### config.mk
export PLATFORM = asap7
export DESIGN_NAME = druaga_sprite_scheduler_flat
export DESIGN_NICKNAME = d
export VERILOG_FILES = /design/src/rtl/druaga_pkg.sv /design/src/rtl/druaga_sprite_scheduler_if.sv /design/src/rtl/sprite_desc_fifo.sv /design/src/rtl/druaga_sprite_scheduler.sv /design/src/flat_wrapper.sv
export SDC_FILE = /design/constraint.sdc
export NUM_CORES = 1
export LEC_CHECK = 0
export ABC_CLOCK_PERIOD_IN_PS = 770
export BUFFER_PORTS_ARGS = -buffer_cell BUFx2_ASAP7_75t_R
export CORE_MARGIN = 1.2
export CORE_UTILIZATION = 25
export CORNER = BC
export DETAILED_ROUTE_END_ITERATION = 7
export GPL_TIMING_DRIVEN = 0
export PLACE_DENSITY = 0.4
export SETUP_SLACK_MARGIN = 2.0
export SLEW_MARGIN = 20
export SYNTH_ARGS = -nofsm -noshare
export SYNTH_HDL_FRONTEND = slang
export SYNTH_HIERARCHICAL = 1
export SYNTH_MINIMUM_KEEP_SIZE = 0
export SYNTH_SLANG_ARGS = --single-unit
### constraint.sdc
# times in ps, capacitances in fF
create_clock -name vclk -period 770 [get_ports vclk]
set_input_delay 77 -clock vclk [delete_from_list [all_inputs] [get_ports vclk]]
set_output_delay 77 -clock vclk [all_outputs]
set_load 10 [all_outputs]
### src/rtl/druaga_pkg.sv
// Shared types and constants for the Druaga per-scanline sprite scheduler.
package druaga_pkg;

  localparam logic [8:0] Y_BIAS     = 9'd16;
  localparam logic [8:0] MASK_TALL  = 9'h1E0;
  localparam logic [8:0] MASK_SHORT = 9'h1F0;

  // Render descriptor handed to the line-buffer renderer (30 bits).
  typedef struct packed {
    logic [7:0] code;
    logic [4:0] row;
    logic [5:0] pal;
    logic [8:0] x;
    logic       wide;
    logic       hflip;
  } desc_t;

  localparam int unsigned DESC_W = $bits(desc_t);

  typedef enum logic [2:0] {IDLE, ADDR0, EVAL0, EVAL1, NEXT} state_t;

endpackage

### src/rtl/druaga_sprite_scheduler_if.sv
// Scheduler bus: line control, sprite RAM port and descriptor stream.
interface druaga_sprite_scheduler_if;
  import druaga_pkg::*;

  logic       line_start;
  logic [8:0] vpos;
  logic [6:0] spra_a;
  logic [23:0] spra_d;
  logic       desc_valid;
  logic       desc_ready;
  desc_t      desc;
  logic       busy;
  logic       ovf;

  modport master (
    input  line_start, vpos, spra_d, desc_ready,
    output spra_a, desc_valid, desc, busy, ovf
  );

  modport slave (
    output line_start, vpos, spra_d, desc_ready,
    input  spra_a, desc_valid, desc, busy, ovf
  );
endinterface

### src/rtl/sprite_desc_fifo.sv
// Generic synchronous first-word-fall-through FIFO with flush.
module sprite_desc_fifo #(
  parameter int unsigned WIDTH = 30,
  parameter int unsigned DEPTH = 16
) (
  input  logic                     clk,
  input  logic                     reset,
  input  logic                     flush,
  input  logic                     push,
  input  logic                     pop,
  input  logic [WIDTH-1:0]         wdata,
  output logic [WIDTH-1:0]         rdata,
  output logic [$clog2(DEPTH):0]   count,
  output logic                     full,
  output logic                     empty
);
  localparam int unsigned AW = $clog2(DEPTH);

  logic [WIDTH-1:0] mem [DEPTH];
  logic [AW-1:0]    wptr;
  logic [AW-1:0]    rptr;
  logic             push_ok;
  logic             pop_ok;

  assign empty   = (count == '0);
  assign full    = (count == (AW+1)'(DEPTH));
  // A pop frees the slot this cycle, so a full FIFO may still accept.
  assign push_ok = push && (!full || pop);
  assign pop_ok  = pop && !empty;
  assign rdata   = mem[rptr];

  always_ff @(posedge clk) begin
    if (push_ok) mem[wptr] <= wdata;
  end

  always_ff @(posedge clk) begin
    if (reset || flush) begin
      wptr  <= '0;
      rptr  <= '0;
      count <= '0;
    end else begin
      if (push_ok) wptr <= wptr + AW'(1);
      if (pop_ok)  rptr <= rptr + AW'(1);
      if (push_ok && !pop_ok)      count <= count + (AW+1)'(1);
      else if (!push_ok && pop_ok) count <= count - (AW+1)'(1);
    end
  end
endmodule

### src/rtl/druaga_sprite_scheduler.sv
// Scans sprite attribute RAM each line and queues render descriptors for hits on the next line.
module druaga_sprite_scheduler
  import druaga_pkg::*;
#(
  parameter int unsigned QDEPTH = 16,
  parameter int unsigned NSPR   = 64,
  parameter logic [8:0]  XOFS   = 9'h38
) (
  input  logic                       vclk,
  input  logic                       reset,
  druaga_sprite_scheduler_if.master  bus
);
  localparam int unsigned CNT_W = $clog2(QDEPTH) + 1;

  state_t     state, state_d;
  logic [5:0] n, n_d;
  logic [8:0] vline, vline_d;
  logic [7:0] code, code_d;
  logic [4:0] row, row_d;
  logic       wide, wide_d, hflip, hflip_d;
  logic       phase, phase_d;
  logic [6:0] spra_a, spra_a_d;
  logic       ovf, ovf_d, busy, busy_d;

  logic             push, pop, fifo_full, fifo_empty;
  logic [CNT_W-1:0] fifo_count;
  desc_t            push_desc;

  logic       tall0, wide0, vflip0, hflip0, hit;
  logic [8:0] y, m, x_calc;
  logic [4:0] rmask;
  logic       unused_bits;

  // Word-0 decode is valid in EVAL0, word-1 decode in the second EVAL1 cycle.
  assign tall0  = bus.spra_d[19];
  assign wide0  = bus.spra_d[18];
  assign vflip0 = bus.spra_d[17];
  assign hflip0 = bus.spra_d[16];
  assign y      = 9'(bus.spra_d[15:8]) + Y_BIAS + vline;
  assign m      = tall0 ? MASK_TALL : MASK_SHORT;
  assign hit    = ((y & m) == {1'b0, m[7:0]});
  assign rmask  = {tall0, 4'hF};
  assign x_calc = {bus.spra_d[16], bus.spra_d[15:8]} - XOFS;
  assign unused_bits = ^bus.spra_d[23:20];

  assign pop = bus.desc_ready && !fifo_empty && !bus.line_start;

  always_comb begin
    push_desc.code  = code;
    push_desc.row   = row;
    push_desc.pal   = bus.spra_d[5:0];
    push_desc.x     = x_calc;
    push_desc.wide  = wide;
    push_desc.hflip = hflip;
  end

  always_ff @(posedge vclk) begin
    if (reset) begin
      state  <= IDLE;
      n      <= '0;
      vline  <= '0;
      code   <= '0;
      row    <= '0;
      wide   <= 1'b0;
      hflip  <= 1'b0;
      phase  <= 1'b0;
      spra_a <= '0;
      ovf    <= 1'b0;
      busy   <= 1'b0;
    end else begin
      state  <= state_d;
      n      <= n_d;
      vline  <= vline_d;
      code   <= code_d;
      row    <= row_d;
      wide   <= wide_d;
      hflip  <= hflip_d;
      phase  <= phase_d;
      spra_a <= spra_a_d;
      ovf    <= ovf_d;
      busy   <= busy_d;
    end
  end

  always_comb begin
    state_d  = state;
    n_d      = n;
    vline_d  = vline;
    code_d   = code;
    row_d    = row;
    wide_d   = wide;
    hflip_d  = hflip;
    phase_d  = phase;
    spra_a_d = spra_a;
    ovf_d    = ovf;
    push     = 1'b0;

    if (bus.line_start) begin
      vline_d  = bus.vpos + 9'd1;
      ovf_d    = 1'b0;
      n_d      = '0;
      phase_d  = 1'b0;
      spra_a_d = '0;
      state_d  = ADDR0;
    end else begin
      unique case (state)
        IDLE: ;
        ADDR0: begin
          spra_a_d = {n, 1'b0};
          state_d  = EVAL0;
        end
        EVAL0: begin
          if (hit) begin
            code_d   = bus.spra_d[7:0] & {6'h3F, ~tall0, ~wide0};
            row_d    = (y[4:0] & rmask) ^ (vflip0 ? rmask : 5'd0);
            wide_d   = wide0;
            hflip_d  = hflip0;
            spra_a_d = {n, 1'b1};
            phase_d  = 1'b0;
            state_d  = EVAL1;
          end else begin
            state_d = NEXT;
          end
        end
        // First EVAL1 cycle waits for the word-1 read to return.
        EVAL1: begin
          if (!phase) begin
            phase_d = 1'b1;
          end else begin
            phase_d = 1'b0;
            push    = !bus.spra_d[17];
            if (push && fifo_full && !pop) ovf_d = 1'b1;
            state_d = NEXT;
          end
        end
        NEXT: begin
          if (n == 6'(NSPR - 1)) begin
            state_d = IDLE;
          end else begin
            n_d      = n + 6'd1;
            spra_a_d = {n + 6'd1, 1'b0};
            state_d  = ADDR0;
          end
        end
        default: state_d = IDLE;
      endcase
    end

    busy_d = (state_d != IDLE);
  end

  assign bus.spra_a     = spra_a;
  assign bus.busy       = busy;
  assign bus.ovf        = ovf;
  assign bus.desc_valid = (fifo_count != '0);

  sprite_desc_fifo #(.WIDTH(DESC_W), .DEPTH(QDEPTH)) u_fifo (
    .clk   (vclk),
    .reset (reset),
    .flush (bus.line_start),
    .push  (push),
    .pop   (pop),
    .wdata (push_desc),
    .rdata (bus.desc),
    .count (fifo_count),
    .full  (fifo_full),
    .empty (fifo_empty)
  );
endmodule
### src/flat_wrapper.sv
// flat-port wrapper written by rule: the top's interface ports become plain ports
module druaga_sprite_scheduler_flat import druaga_pkg::*;
#(
  parameter int unsigned QDEPTH = 16,
  parameter int unsigned NSPR   = 64,
  parameter logic [8:0]  XOFS   = 9'h38
)
  (vclk, reset, bus_line_start, bus_vpos, bus_spra_d, bus_desc_ready, bus_spra_a, bus_desc_valid, bus_desc, bus_busy, bus_ovf);
  druaga_sprite_scheduler_if bus_i ();
  input  logic vclk;
  input  logic reset;
  input wire logic [$bits(bus_i.line_start)-1:0] bus_line_start;
  input wire logic [$bits(bus_i.vpos)-1:0] bus_vpos;
  input wire logic [$bits(bus_i.spra_d)-1:0] bus_spra_d;
  input wire logic [$bits(bus_i.desc_ready)-1:0] bus_desc_ready;
  output wire logic [$bits(bus_i.spra_a)-1:0] bus_spra_a;
  output wire logic [$bits(bus_i.desc_valid)-1:0] bus_desc_valid;
  output wire logic [$bits(bus_i.desc)-1:0] bus_desc;
  output wire logic [$bits(bus_i.busy)-1:0] bus_busy;
  output wire logic [$bits(bus_i.ovf)-1:0] bus_ovf;
  assign bus_i.line_start = bus_line_start;
  assign bus_i.vpos = bus_vpos;
  assign bus_i.spra_d = bus_spra_d;
  assign bus_i.desc_ready = bus_desc_ready;
  assign bus_spra_a = bus_i.spra_a;
  assign bus_desc_valid = bus_i.desc_valid;
  assign bus_desc = bus_i.desc;
  assign bus_busy = bus_i.busy;
  assign bus_ovf = bus_i.ovf;
  druaga_sprite_scheduler #(.QDEPTH(QDEPTH), .NSPR(NSPR), .XOFS(XOFS)) u_core (.vclk(vclk), .reset(reset), .bus(bus_i));
endmodule
## After elaboration in Yosys (flattened, before gate mapping)

Memories as Yosys holds them, arrays and structs flattened. A register that Yosys moved wholly into a read port is not among the register bits.
Index checks and enable logic that the tools add are counted.
W data, S select, Z words.

- Bits in writable memories: 480
- Bits of input ports: 37
- Register bits: 56
- Word-level logic and storage cells: 93
- Memories: 1

- Multiplexer cells: 22
- Reductions and logical operators: 30
- Bitwise gates (word level): 8
- Equal/unequal tests: 9
- Add/sub/neg operators: 9

Memory list:

| name | depth | bits a word | read ports | clocked after Yosys merged registers in | wr ports | RTL line | RTL |
|---|---|---|---|---|---|---|---|
| u_core.u_fifo.mem | 16 | 30 | 1 | 1 | 1 | sprite_desc_fifo.sv:19 | `logic [WIDTH-1:0] mem [DEPTH];` |

Operator list:

| kind | count |
|---|---|
| $pmux W7 S3 | 1 |
| $mux W5 | 4 |
| $pmux W3 S5 | 1 |
| $mux W7 | 2 |
| $add A8 B5 Y9 const B | 1 |
| $add A9 B1 Y9 const B | 1 |
| $add A9 B9 Y9 | 1 |
| $and A9 B9 Y9 | 1 |
| $eq A9 B8 Y1 | 1 |
| $mux W3 | 3 |
| $reduce_and A3 Y1 | 3 |
| $sub A9 B6 Y9 const B | 1 |
| $add A4 B1 Y4 const B | 2 |
| $and A8 B8 Y8 | 1 |
| $logic_and A1 B1 Y1 | 8 |
| $mux W1 | 8 |
| $mux W4 | 2 |
| $logic_not A1 Y1 | 7 |
| $add A6 B1 Y6 const B | 1 |
| $eq A3 B2 Y1 const B | 2 |
| $eq A6 B6 Y1 const B | 1 |
| $reduce_bool A3 Y1 | 2 |
| $add A5 B1 Y5 const B | 1 |
| $and A5 B5 Y5 | 1 |
| 16 further kinds | 22 |

## Logic depth before layout (Yosys ltp)

Gate-level depths: netlist of run 1.

- Depth in word-level cells: 10
- Mapped depth: 14

## Modules after synthesis

Netlist of run 1, hierarchy kept.

By module, submodules not included:

| module | cells an instance | area an instance (sq um) | times used |
|---|---|---|---|
| sprite_desc_fifo | 2,787 | 345.794 | 1 |
| druaga_sprite_scheduler | 326 | 40.285 | 1 |

## Least setup slack after synthesis of run 1

OpenSTA, ideal clock, no wires.

- Path type: input to register
- Start point: input port bus_line_start
- End point: register u_core.u_fifo.count[3]
- Data arrival time: 322.5 ps
- Buffers on the path: 3
- Data required time: 754.9 ps
- Slack: 432.4 ps
- Setup time: 15.1 ps
- Cell stages on the path: 13
- Cells stage by stage: BUFx2 BUFx2 OR3x1 INVx1 BUFx2 INVx1 AOI21x1 AND2x2 FAx1 AND3x1 NAND2x1 AND5x1 AO21x1

- Elaborated cells between the ends (all ways): 13
- Classes of those cells: mux (2); reduce/logical (11)

RTL lines:

| what | RTL line | RTL |
|---|---|---|
| start: declaration | flat_wrapper.sv:12 | `input wire logic [$bits(bus_i.line_start)-1:0] bus_line_start;` |
| $mux W1 (*) | druaga_sprite_scheduler.sv:98 | `if (bus.line_start) begin` |
| named net u_core.push | druaga_sprite_scheduler.sv:25 | `logic push, pop, fifo_full, fifo_empty;` |
| $logic_and A1 B1 Y1 (*) | sprite_desc_fifo.sv:28 | `assign push_ok = push && (!full \|\| pop);` |
| $logic_not A1 Y1 | sprite_desc_fifo.sv:45 | `else if (!push_ok && pop_ok) count <= count - (AW+1)'(1);` |
| $logic_and A1 B1 Y1 | sprite_desc_fifo.sv:45 |  |
| $reduce_bool A2 Y1 (no line) | -- |  |
| end signal: assignment | sprite_desc_fifo.sv:44 | `if (push_ok && !pop_ok) count <= count + (AW+1)'(1);` |
| end signal: assignment | sprite_desc_fifo.sv:45 |  |
| end: declaration | sprite_desc_fifo.sv:13 | `output logic [$clog2(DEPTH):0] count,` |

The timed path passes the listed nets; every way through them passes the cells marked *.
A chain may end at the register's enable or synchronous reset.

==> parameters.txt, run 1 <==
Parameter                              Value

Synth
  Async set-reset flop share out of synthesis ... 0
  Sequential cell area fraction in the yosys report ... 0.408
  Complex-gate fraction of the synthesized area ... 0.315
  Cell variety after synth ... 39
  Most common cell in the netlist ... DFFHQNx1
  Parity-gate share of the synthesized area counting xor and xnor cells ... 0.0147
  Leading register cell type out of synthesis ... DFFHQNx1
  Cell types occupying the most area after synthesis ... DFFHQNx1 (41%), AO21x1 (11%), AOI21x1 (8.4%)
  Cells after synthesis ... 3,113
  Number of flip-flops and latches in the synthesized netlist ... 540
  Synth top area share ... 0.408
  Average cell area after synthesis ... 0.124 um^2
  Cell type with the highest aggregate area in the netlist ... DFFHQNx1
  Nets in the synthesized netlist ... 3,153
  Synthesis Warnings ... 34
  Simple-Gate Fraction of Synth Area ... 0.152
  Post-Syn Area ... 386 um^2
  Top cell types by occurrence after synthesis ... DFFHQNx1 (540), AO21x1 (495), INVx1 (423)
  Combinational family with the most area after synthesis ... compound AO/OA/AOI/OAI gates
  Post-synthesis share of cell area spent on full adders, half adders and majority gates ... 0.00261

GRT
  Wire length of the first global-routing pass ... 17.8 mm
  Pin count of the biggest net entering global routing ... 23
  Global Route Usage Sum ... 0.0863
  Via count of the first global-routing pass ... roughly 25k
  Overflow left after global routing ... 0

Clocking
  TritonCTS clock tree ... built
  Largest buffer count on any clock path ... 3
  CTS Hold Bufs ... 0
  Number of buffers inserted to repair setup after CTS ... 0
  Clock insertion delay at the later pin of the skew report ... 74 ps
  Post-cts repair resize count ... 0
  Total clock buffers created by CTS ... 34
  Number of clock sinks ... 540
  Maximum level of the CTS H-tree ... 2
  Clock input transition at the sequential cells of the worst setup and hold paths ... between 10 and 15 ps
  Clock tree root driver cell ... BUFx8

Detailed routing
  WL per Instance ... 3.60 um
  Number of iterations in the first detailed-routing pass ... 4
  Post-DRT Antenna Nets ... 0
  Total Routed Length ... 13.0 mm
  Starting DRC count in detailed routing ... 610
  Via/cell ratio ... 8.01
  Vias after detailed routing ... 28.9k
  Residual DRC count ... 0

Worst setup path
  Sort of element at the start of the critical path ... flip-flop
  Critical path capture point type ... output port
  CP Data Required Time ... 693 ps
  Most common cell on crit path ... BUFx2
  Ordered cell list for the critical path ... BUFx2 > BUFx2 > BUFx2 > BUFx2 > OA211x2 > OA33x2 > AND2x2 > BUFx2
  FF-to-FF Start ... u_core/u_fifo/count[2]
  Worst stage delay on the critical path ... 37 ps
  Reg2reg setup slack ... 386 ps
  Arrival time reported for the critical path endpoint ... 344 ps
  Endpoint of the lowest-slack register-to-register path ... u_core/u_fifo/mem[4][14]
  Slowest CP cell ... BUFx2
  CP Max Fanout ... 10
  Category of the most critical setup path ... reg2out
  R2R depth ... 9

Timing
  Worst-margin pin slew ... 129 ps
  Final worst path period need ... 421 ps
  Minimum setup slack in the final design ... approximately 350 ps
  Number of failing setup endpoints in the final timing report ... 0
  Final Cycle Share ... 0.547
  Max transition margin ... 0.596
  RSZ-0062 raised after global routing ... no
  Final-report hold violation count ... 0
  Highest achievable clock rate ... 2.37 GHz
  Accumulated negative setup slack ... 0 ps
  Total count of max-transition violations in the final report ... 0
  Final setup skew ... ~7.4 ps

Finish
  Count of nets after finishing ... 3,258
  # diodes ... 0
  Non-filler instance count after layout ... 3,604
  Ratio of cells with drive above 1 in the final layout ... 0.279
  Area of the multi-input gates ... 187 um^2
  Layout overhead on the synthesized area ... 7.84%
  Filler Cell Count ... 7,098
  Register area ... 157 um^2

Floorplan
  Chip Height ... roughly 42 um
  Horizontal die dimension ... 41.7 um
  Placeable Area ... 0.00152 mm^2
  FP Rows ... 144
  Initial Utilization ... 0.253
  Full die area ... 0.00174 mm^2
  Number of I/O pins ... 77

Placed design
  Sum of net half-perimeters after detailed placement ... 9.63 mm
  Port Buffers ... 69
  Total placed cells including tap cells ... 3,543
  Final GP Congestion ... 0.590
  Pre-CTS setup slack ... 368 ps

Hold path
  Hold Crit Endpoint ... u_core/bus.ovf
  Worst hold path stage count ... 3
  Source of the worst hold timing path ... bus_spra_d[17]
  Worst min path class ... in2reg

Pwr
  VDD IR-drop max ... 0.00207 V
  Power density over cell area ... 4960 mW/mm^2
  Static power due to leakage ... 297 nW
  Overall power consumption ... 2.07 mW

Run status
  Outcome ... complete, no violations

Job
  Number of maximum-capacitance constraint violations ... 0
[per-layer routing]
layer	up-vias	wire length, um	GRT usage	share of wire
M1	10793	-	-	-
M2	16803	5870	0.215	0.45
M3	1147	6310	0.178	0.49
M4	114	675	0.0163	0.052
M5	0	137	0.00809	0.011
M6	0	0	0	0
M7	-	0	0	0
[cell type report]
class	instances	area share
clock buffer	54	0.0338
buffer	299	0.0549
tap	361	0.0253
inverter	426	0.0449
sequential	540	0.378
multi-input combinational	1848	0.449
timing repair buffer	69	0.0121
clock inverter	7	0.00154
[cell families (layout without fill, tap and decap cells)]
kind of cell               count (synthesis)  after routing
DFF                                      540            540
xor gates and xnor gates                  35             35
AOI/OAI and AO/OA                       1144           1144
buffers and inverters                    725            855
and+or+nand+nor                          663            663
adders and majority gates                  6              6
[worst max path at each step]
stage | end | from
after global routing | bus_desc[27] | flip-flop
after CTS | bus_desc[27] | flip-flop
final | bus_desc[27] | flip-flop
after floorplan | u_core/u_fifo/count[3] | bus_line_start
after detailed placement | u_core/u_fifo/mem[4][15] | bus_line_start
after global placement | u_core/u_fifo/mem[4][14] | bus_line_start
[worst max-delay path: cells and delay by family (launching register included)]
family	cells	cell delay (ps)
buffers and inverters	5	142
AO/OA/AOI/OAI	2	62
flip-flops	1	35
AND/OR/NAND/NOR	1	19
[sequential cells by signal (all words and copies together), names as in the netlist, named ones only]
register             count
u_core/bus.ovf           1
u_core/bus.busy          1
u_core/state             3
u_core/code              8
u_core/u_fifo/count      5
u_core/u_fifo/wptr       4
u_core/u_fifo/mem      480
u_core/hflip             1
u_core/bus.spra_a        7
u_core/wide              1
u_core/u_fifo/rptr       4
u_core/row               5
u_core/phase             1
u_core/vline             9
u_core/n                 6
[stage by stage]
stage | hold slack (ps) | util | area [um^2]
after floorplan | 35.1 | - | 386
after global placement | 36.4 | 0.263 | 402
after detailed placement | 36.3 | 0.263 | 402
after CTS | 22.1 | 0.273 | 416
after global routing | 26.7 | 0.273 | 416
final | 32.1 | 0.273 | 416
[report_power, final]
group,leakage [nW],switching [mW],internal [mW],total (mW)
Clock,14.4,0.422,0.515,0.937
Sequential,77.9,0.00200,1.06,1.06
Combinational,204,0.0413,0.0282,0.0697
Total,297,0.465,1.60,2.07
[layout by cell type (no fill, tap or decap), types with 2 or more instances in the layout]
cell type / n
OR3x1: 13
AOI211x1: 9
BUFx3: 53
BUFx2: 314
OR2x2: 11
AO21x2: 9
AND5x1: 6
DFFHQNx1: 540
XNOR2x1: 3
INVx2: 2
INVx1: 423
NAND3x1: 2
AND4x1: 7
BUFx12: 7
XOR2x2: 7
OAI21x1: 6
AND2x2: 72
NOR2x1: 12
OA33x2: 60
AND3x1: 238
OA211x2: 271
AO211x2: 3
OR4x1: 17
INVx5: 3
OA21x2: 9
AOI21x1: 277
BUFx4f: 7
AO21x1: 495
BUFx6f: 3
BUFx8: 5
MAJx2: 3
INVx3: 3
AO32x1: 2
BUFx16f: 32
OR5x1: 5
XNOR2x2: 25
OR3x2: 2
NAND2x1: 277
FAx1: 3
(Power assumes the default switching activity.)
==> run 2, diff against run 1 <==
--- a/config.mk
+++ b/config.mk
@@ -5,7 +5,7 @@
 export SDC_FILE = /design/constraint.sdc
 export NUM_CORES = 1
 export LEC_CHECK = 0
-export ABC_CLOCK_PERIOD_IN_PS = 770
+export ABC_CLOCK_PERIOD_IN_PS = 418
 export BUFFER_PORTS_ARGS = -buffer_cell BUFx2_ASAP7_75t_R
 export CORE_MARGIN = 1.2
 export CORE_UTILIZATION = 25
==> constraint.sdc (replaced) <==
# times in ps, capacitances in fF
create_clock -name vclk -period 418 [get_ports vclk]
set_input_delay 41.8 -clock vclk [delete_from_list [all_inputs] [get_ports vclk]]
set_output_delay 41.8 -clock vclk [all_outputs]
set_load 10 [all_outputs]
==> parameters.txt, run 2 (synthesis gave the netlist of run 1 again) <==
Parameter                              Value

Hold path
  Worst min path class ... in2reg

Detailed routing
  WL per Instance ... 3.58 um (-0.59%)
  Via/cell ratio ... 7.99 (-0.25%)
  Number of iterations in the first detailed-routing pass ... 6 (+2)
  Amount of wire on M4 after detailed routing ... 632 um (-6.4%)
  M3 WL ... 6.34 mm (+0.41%)
  Total Routed Length ... 13.0 mm (about the same)
  Starting DRC count in detailed routing ... 628 (+3.0%)
  M2 Wirelength ... 5.90 mm (+0.51%)
  Vias after detailed routing ... 29.0k (+0.41%)
  Post-DRT Antenna Nets ... 0 (unchanged)
  Residual DRC count ... 0 (unchanged)

Finish
  # diodes ... 0 (unchanged)
  Most frequent cells in the layout ... DFFHQNx1 (540), AO21x1 (495), INVx1 (423), BUFx2 (338)
  Filler Cell Count ... 7,094 (-0.056%)
  Register area ... 157 um^2 (unchanged)
  Flip-flop count of the largest register, all copies and words added ... 480 (unchanged)
  Most common library cell in the layout ignoring fill and taps ... DFFHQNx1
  Register bank with the most flops ... u_core/u_fifo/mem
  Area of the multi-input gates ... 187 um^2 (unchanged)
  Ratio of cells with drive above 1 in the final layout ... 0.285 (+0.00529)
  Largest registers ... u_core/u_fifo/mem (480), u_core/vline (9), u_core/code (8)
  Layout overhead on the synthesized area ... 8.30%
  Count of nets after finishing ... 3,282 (+0.74%)

Worst setup path
  FF-to-FF Start ... u_core/u_fifo/count[2]
  Endpoint of the lowest-slack register-to-register path ... u_core/u_fifo/mem[4][14]
  CP Data Required Time ... 376 ps (-317 ps)
  Reg2reg setup slack ... 34 ps (-352 ps)
  Sort of element at the start of the critical path ... flip-flop
  Arrival time reported for the critical path endpoint ... 343 ps (about the same)
  CP Max Fanout ... 10 (unchanged)
  Category of the most critical setup path ... reg2out
  R2R depth ... 9 (unchanged)
  Critical path capture point type ... output port
  Destination of the critical timing path ... bus_desc[27]

Timing
  Final setup skew ... 6.99 ps (-0.428 ps)
  Final Cycle Share ... 0.921
  Highest achievable clock rate ... about 2.6 GHz
  Number of failing setup endpoints in the final timing report ... 0 (unchanged)
  Total count of max-transition violations in the final report ... 0 (unchanged)
  Minimum setup slack in the final design ... 33.0 ps (-316 ps)
  Worst hold-check slack ... 11.2 ps (-20.9 ps)
  Worst-margin pin slew ... 133 ps (+3.51 ps)
  Final worst path period need ... 385 ps
  Final-report hold violation count ... 0 (unchanged)
  RSZ-0062 raised after global routing ... no
  Accumulated negative setup slack ... 0 ps (unchanged)
  Max transition margin ... 0.585 (-0.0110)

Job
  Number of maximum-capacitance constraint violations ... 0 (unchanged)

Floorplan
  Full die area ... 0.00174 mm^2 (unchanged)
  FP Rows ... 144 (unchanged)
  Number of I/O pins ... 77 (unchanged)
  Horizontal die dimension ... 41.7 um (unchanged)
  Chip Height ... 41.7 um (unchanged)
  Initial Utilization ... 0.253 (unchanged)
  Placeable Area ... 0.00152 mm^2 (unchanged)

Pwr
  Overall power consumption ... 3.81 mW (+84%)
  Static power due to leakage ... 298 nW (+0.36%)
  Power density over cell area ... 9110 mW/mm^2 (+84%)
  VDD IR-drop max ... 0.00383 V (+85%)

Clocking
  Clock tree root driver cell ... BUFx8
  Largest buffer count on any clock path ... 3 (unchanged)
  Number of clock sinks ... 540 (unchanged)
  Maximum level of the CTS H-tree ... 2 (unchanged)
  Number of buffers inserted to repair setup after CTS ... 0 (unchanged)
  Clock input transition at the sequential cells of the worst setup and hold paths ... 14 ps (about the same)
  Total clock buffers created by CTS ... 34 (unchanged)
  Clock insertion delay at the later pin of the skew report ... 75 ps (about the same)
  TritonCTS clock tree ... built

GRT
  Overflow left after global routing ... 0 (unchanged)
  Wire length of the first global-routing pass ... 17.9 mm (+0.20%)
  Global Route Usage Sum ... 0.0864 (about the same)
  Pin count of the biggest net entering global routing ... 23 (unchanged)
  Via count of the first global-routing pass ... 25.1k (+0.36%)

Placed design
  Pre-CTS setup slack ... 46.1 ps (-322 ps)
  Sum of net half-perimeters after detailed placement ... 9.63 mm (unchanged)
  Final GP Congestion ... 0.590 (unchanged)
  Port Buffers ... 69 (unchanged)

Run status
  Outcome ... complete, no violations
## run 2: cell types whose count changed in the layout (fill, tap and decap cells not counted)
cell / change
BUFx2: +24
## run 2: how the worst min path moves through the flow
| stage | startpoint | end | slack, ps | cells past startpoint |
|---|---|---|---|---|
| 2_1_floorplan | u_core/bus.ovf | u_core/bus.ovf | 35 | 1 |
| 3_3_place_gp | u_core/bus.ovf | u_core/bus.ovf | 36 | 1 |
| 3_5_place_dp | u_core/bus.ovf | u_core/bus.ovf | 36 | 1 |
| 4_1_cts | bus_vpos[0] | u_core/vline[0] | 1 | 4 |
| 5_1_grt | bus_spra_d[10] | u_core/u_fifo/mem[9][4] | 5 | 3 |
| 6_report | bus_spra_d[10] | u_core/u_fifo/mem[9][4] | 11 | 3 |
## run 2: routing by layer
metal  vias to the layer above  share of wire  track usage
M7                           -              0            0
M5                           0          0.010      0.00809
M4                         103          0.049       0.0154
M2                       16940           0.45        0.215
M3                        1092           0.49        0.178
M1                       10841              -            -
M6                           0              0            0
## run 2: worst max-delay path, stage by stage (launching register included)
cell and delay (ps):
DFFHQNx1 36, BUFx2 17, BUFx2 26, BUFx2 37
BUFx2 35, OA211x2 30, OA33x2 31, AND2x2 19
BUFx2 26
## run 2: timing repair
action	4_1_cts	5_1_grt
hold buffers	24	0
resized for setup	0	0
endpoints found under the hold margin	58	0
## run 2: power by group
group	internal (mW)	switching, mW	total [mW]
clock	0.948	0.778	1.73
combinational	0.0557	0.0773	0.133
sequential	1.95	0.00367	1.95
total	2.95	0.859	3.81
## run 2: cell type report
cell class | instances | area share
Buffer | 299 | 0.0547
Timing Repair Buffer | 93 | 0.0162
Tap cell | 361 | 0.0252
Clock inverter | 7 | 0.00153
Inverter | 426 | 0.0447
Multi-Input combinational cell | 1848 | 0.447
Clock buffer | 54 | 0.0337
Sequential cell | 540 | 0.377
## run 2: metrics by stage
stage	std cells	area (um^2)	util
after floorplan	3113	386	-
after global placement	3543	402	0.263
after detailed placement	3543	402	0.263
after CTS	3628	418	0.274
after global routing	3628	418	0.274
final	3628	418	0.274
==> run 3, diff against run 2 <==
--- a/config.mk
+++ b/config.mk
@@ -10,6 +10,7 @@
 export CORE_MARGIN = 1.2
 export CORE_UTILIZATION = 25
 export CORNER = BC
+export CTS_CLUSTER_DIAMETER = 15
 export DETAILED_ROUTE_END_ITERATION = 7
 export GPL_TIMING_DRIVEN = 0
 export PLACE_DENSITY = 0.4
==> constraint.sdc (replaced) <==
# times in ps, capacitances in fF
create_clock -name vclk -period 418 [get_ports vclk]
set_input_delay 62.7 -clock vclk [delete_from_list [all_inputs] [get_ports vclk]]
set_output_delay 62.7 -clock vclk [all_outputs]
set_load 10 [all_outputs]
==> parameters.txt, run 3 (synthesis gave the netlist of run 1 again) <==
Parameter                              Value

Worst setup path
  Reg2reg setup slack ... 39 ps (+5 ps)
  Path length in cells of the critical path ... 7 (-1)
  Family of cells with the greatest summed delay on the critical path ... buffers and inverters
  FF-to-FF Start ... u_core/u_fifo/count[2]
  Destination of the critical timing path ... bus_desc[21]
  Slowest CP cell ... DFFHQNx1
  Most common cell on crit path ... BUFx2
  Sort of element at the start of the critical path ... flip-flop
  Number of buffers and inverters on the critical path ... 4 (-1)
  Ordered cell list for the critical path ... INVx1 > BUFx2 > BUFx2 > OA211x2 > OA33x2 > AND2x2 > BUFx2
  Arrival time reported for the critical path endpoint ... 339 ps (-5 ps)
  R2R depth ... 9 (unchanged)
  CP Data Required Time ... 355 ps (-21 ps)
  CP Max Fanout ... 10 (unchanged)
  Critical path capture point type ... output port
  Endpoint of the lowest-slack register-to-register path ... u_core/u_fifo/mem[4][15]
  Category of the most critical setup path ... reg2out
  Worst stage delay on the critical path ... 56 ps (+19 ps)

Floorplan
  Horizontal die dimension ... 41.7 um (unchanged)
  Placeable Area ... 0.00152 mm^2 (unchanged)
  Chip Height ... 41.7 um (unchanged)
  Number of I/O pins ... 77 (unchanged)
  Full die area ... 0.00174 mm^2 (unchanged)
  FP Rows ... 144 (unchanged)
  Initial Utilization ... 0.253 (unchanged)

Timing
  Final-report hold violation count ... 0 (unchanged)
  Worst-margin pin slew ... 136 ps (+3.53 ps)
  Final Cycle Share ... 0.960 (+0.0389)
  Accumulated negative setup slack ... 0 ps (unchanged)
  Minimum setup slack in the final design ... 16.8 ps (-16.3 ps)
  Number of failing setup endpoints in the final timing report ... 0 (unchanged)
  Total count of max-transition violations in the final report ... 0 (unchanged)
  Highest achievable clock rate ... 2.49 GHz (-4.1%)
  RSZ-0062 raised after global routing ... no
  Final setup skew ... 6.95 ps (-0.0441 ps)
  Final worst path period need ... 401 ps (+16.3 ps)
  Max transition margin ... 0.574 (-0.0110)

Detailed routing
  Number of iterations in the first detailed-routing pass ... 4 (-2)
  Starting DRC count in detailed routing ... 601 (-4.3%)
  Total Routed Length ... 13.0 mm (about the same)
  Residual DRC count ... 0 (unchanged)
  Via/cell ratio ... 8.05 (+0.76%)
  WL per Instance ... 3.60 um (+0.62%)
  Post-DRT Antenna Nets ... 0 (unchanged)
  Vias after detailed routing ... 29.0k (+0.093%)

GRT
  Via count of the first global-routing pass ... 25.0k (-0.29%)
  Global Route Usage Sum ... 0.0864 (about the same)
  Overflow left after global routing ... 0 (unchanged)
  Pin count of the biggest net entering global routing ... 24 (+4.3%)
  Wire length of the first global-routing pass ... 17.8 mm (-0.16%)

Placed design
  Final GP Congestion ... 0.590 (unchanged)
  Port Buffers ... 69 (unchanged)
  Sum of net half-perimeters after detailed placement ... 9.63 mm (unchanged)
  Total placed cells including tap cells ... 3,543 (unchanged)
  Pre-CTS setup slack ... 30.5 ps (-15.6 ps)

Finish
  Most common library cell in the layout ignoring fill and taps ... DFFHQNx1
  # diodes ... 0 (unchanged)
  Register bank with the most flops ... u_core/u_fifo/mem
  Most frequent cells in the layout ... DFFHQNx1 (540), AO21x1 (495), INVx1 (423), BUFx2 (312)
  Largest registers ... u_core/u_fifo/mem (480), u_core/vline (9), u_core/code (8)
  Ratio of cells with drive above 1 in the final layout ... 0.279 (-0.00529)
  Count of nets after finishing ... 3,258 (-0.73%)
  Flip-flop count of the largest register, all copies and words added ... 480 (unchanged)
  Non-filler instance count after layout ... 3,604 (-0.66%)
  Layout overhead on the synthesized area ... 8.13%

Clocking
  Number of buffers inserted to repair setup after CTS ... 0 (unchanged)
  Largest buffer count on any clock path ... 3 (unchanged)
  Maximum level of the CTS H-tree ... 2 (unchanged)
  Clock tree root driver cell ... BUFx8
  Clock input transition at the sequential cells of the worst setup and hold paths ... 13 ps (about the same)
  Number of clock sinks ... 540 (unchanged)
  Total clock buffers created by CTS ... 34 (unchanged)
  Clock insertion delay at the later pin of the skew report ... 75 ps (about the same)
  CTS Hold Bufs ... 0 (-100%)
  TritonCTS clock tree ... built

Run status
  Outcome ... complete, no violations

Hold path
  Worst hold path stage count ... 3 (unchanged)
  Worst min path class ... in2reg

Job
  Number of maximum-capacitance constraint violations ... 0 (unchanged)

Pwr
  Static power due to leakage ... 298 nW (about the same)
  Power density over cell area ... 9290 mW/mm^2 (+2.0%)
  VDD IR-drop max ... 0.00517 V (+35%)
==> run 3: metal layers <==
layer  track usage  vias to the layer above  wire length (um)  part of all wire
M7               0                        -                 0                 0
M6               0                        0                 0                 0
M5          0.0102                        0               158             0.012
M4          0.0155                      116               656             0.050
M3           0.178                     1132              6320              0.49
M2           0.214                    16962              5850              0.45
M1               -                    10793                 -                 -
==> run 3: repair_timing <==
item | CTS | global route
setup endpoints to repair | 0 | 4
resized for setup | 0 | 1
hold endpoints to repair | 0 | 0
==> run 3: worst min-delay path by stage <==
stage | startpoint | endpoint | slack (ps)
6_report | bus_spra_d[17] | u_core/bus.ovf | 17
3_5_place_dp | u_core/bus.ovf | u_core/bus.ovf | 36
5_1_grt | bus_spra_d[17] | u_core/bus.ovf | 12
3_3_place_gp | u_core/bus.ovf | u_core/bus.ovf | 36
2_1_floorplan | u_core/bus.ovf | u_core/bus.ovf | 35
4_1_cts | bus_spra_d[17] | u_core/bus.ovf | 8
==> run 3: worst register-to-register path: cells and delay by family, from the launching register on <==
family / cells / stage delay (ps)
DFF: 1 / 57
and+or+nand+nor: 4 / 137
AOI/OAI and AO/OA: 2 / 83
buffers and inverters: 3 / 93
==> run 3: final cells by class <==
| class | count | area [um^2] |
|---|---|---|
| Sequential cell | 540 | 157 |
| Clock inverter | 9 | 0.977 |
| Clock buffer | 52 | 14.8 |
| Tap cell | 361 | 10.5 |
| Multi-Input combinational cell | 1848 | 187 |
| Buffer | 299 | 22.9 |
| Inverter | 426 | 18.7 |
| Fill cell | 7096 | 1110 |
| Timing Repair Buffer | 69 | 5.03 |
==> run 3: power breakdown <==
group / switching [mW] / total, mW / internal (mW)
clock: 0.786 / 1.80 / 1.01
combinational: 0.0761 / 0.128 / 0.0520
sequential: 0.00368 / 1.95 / 1.95
total: 0.865 / 3.88 / 3.01
==> run 3: stage by stage <==
stage	hold WS [ps]	area, um^2	utilization	power, mW
2_1_floorplan	35.1	386	-	2.11
3_3_place_gp	36.4	402	0.263	2.15
3_5_place_dp	36.3	402	0.263	2.15
4_1_cts	8.09	417	0.274	3.91
5_1_grt	11.6	417	0.274	3.96
6_report	17.4	417	0.274	3.88
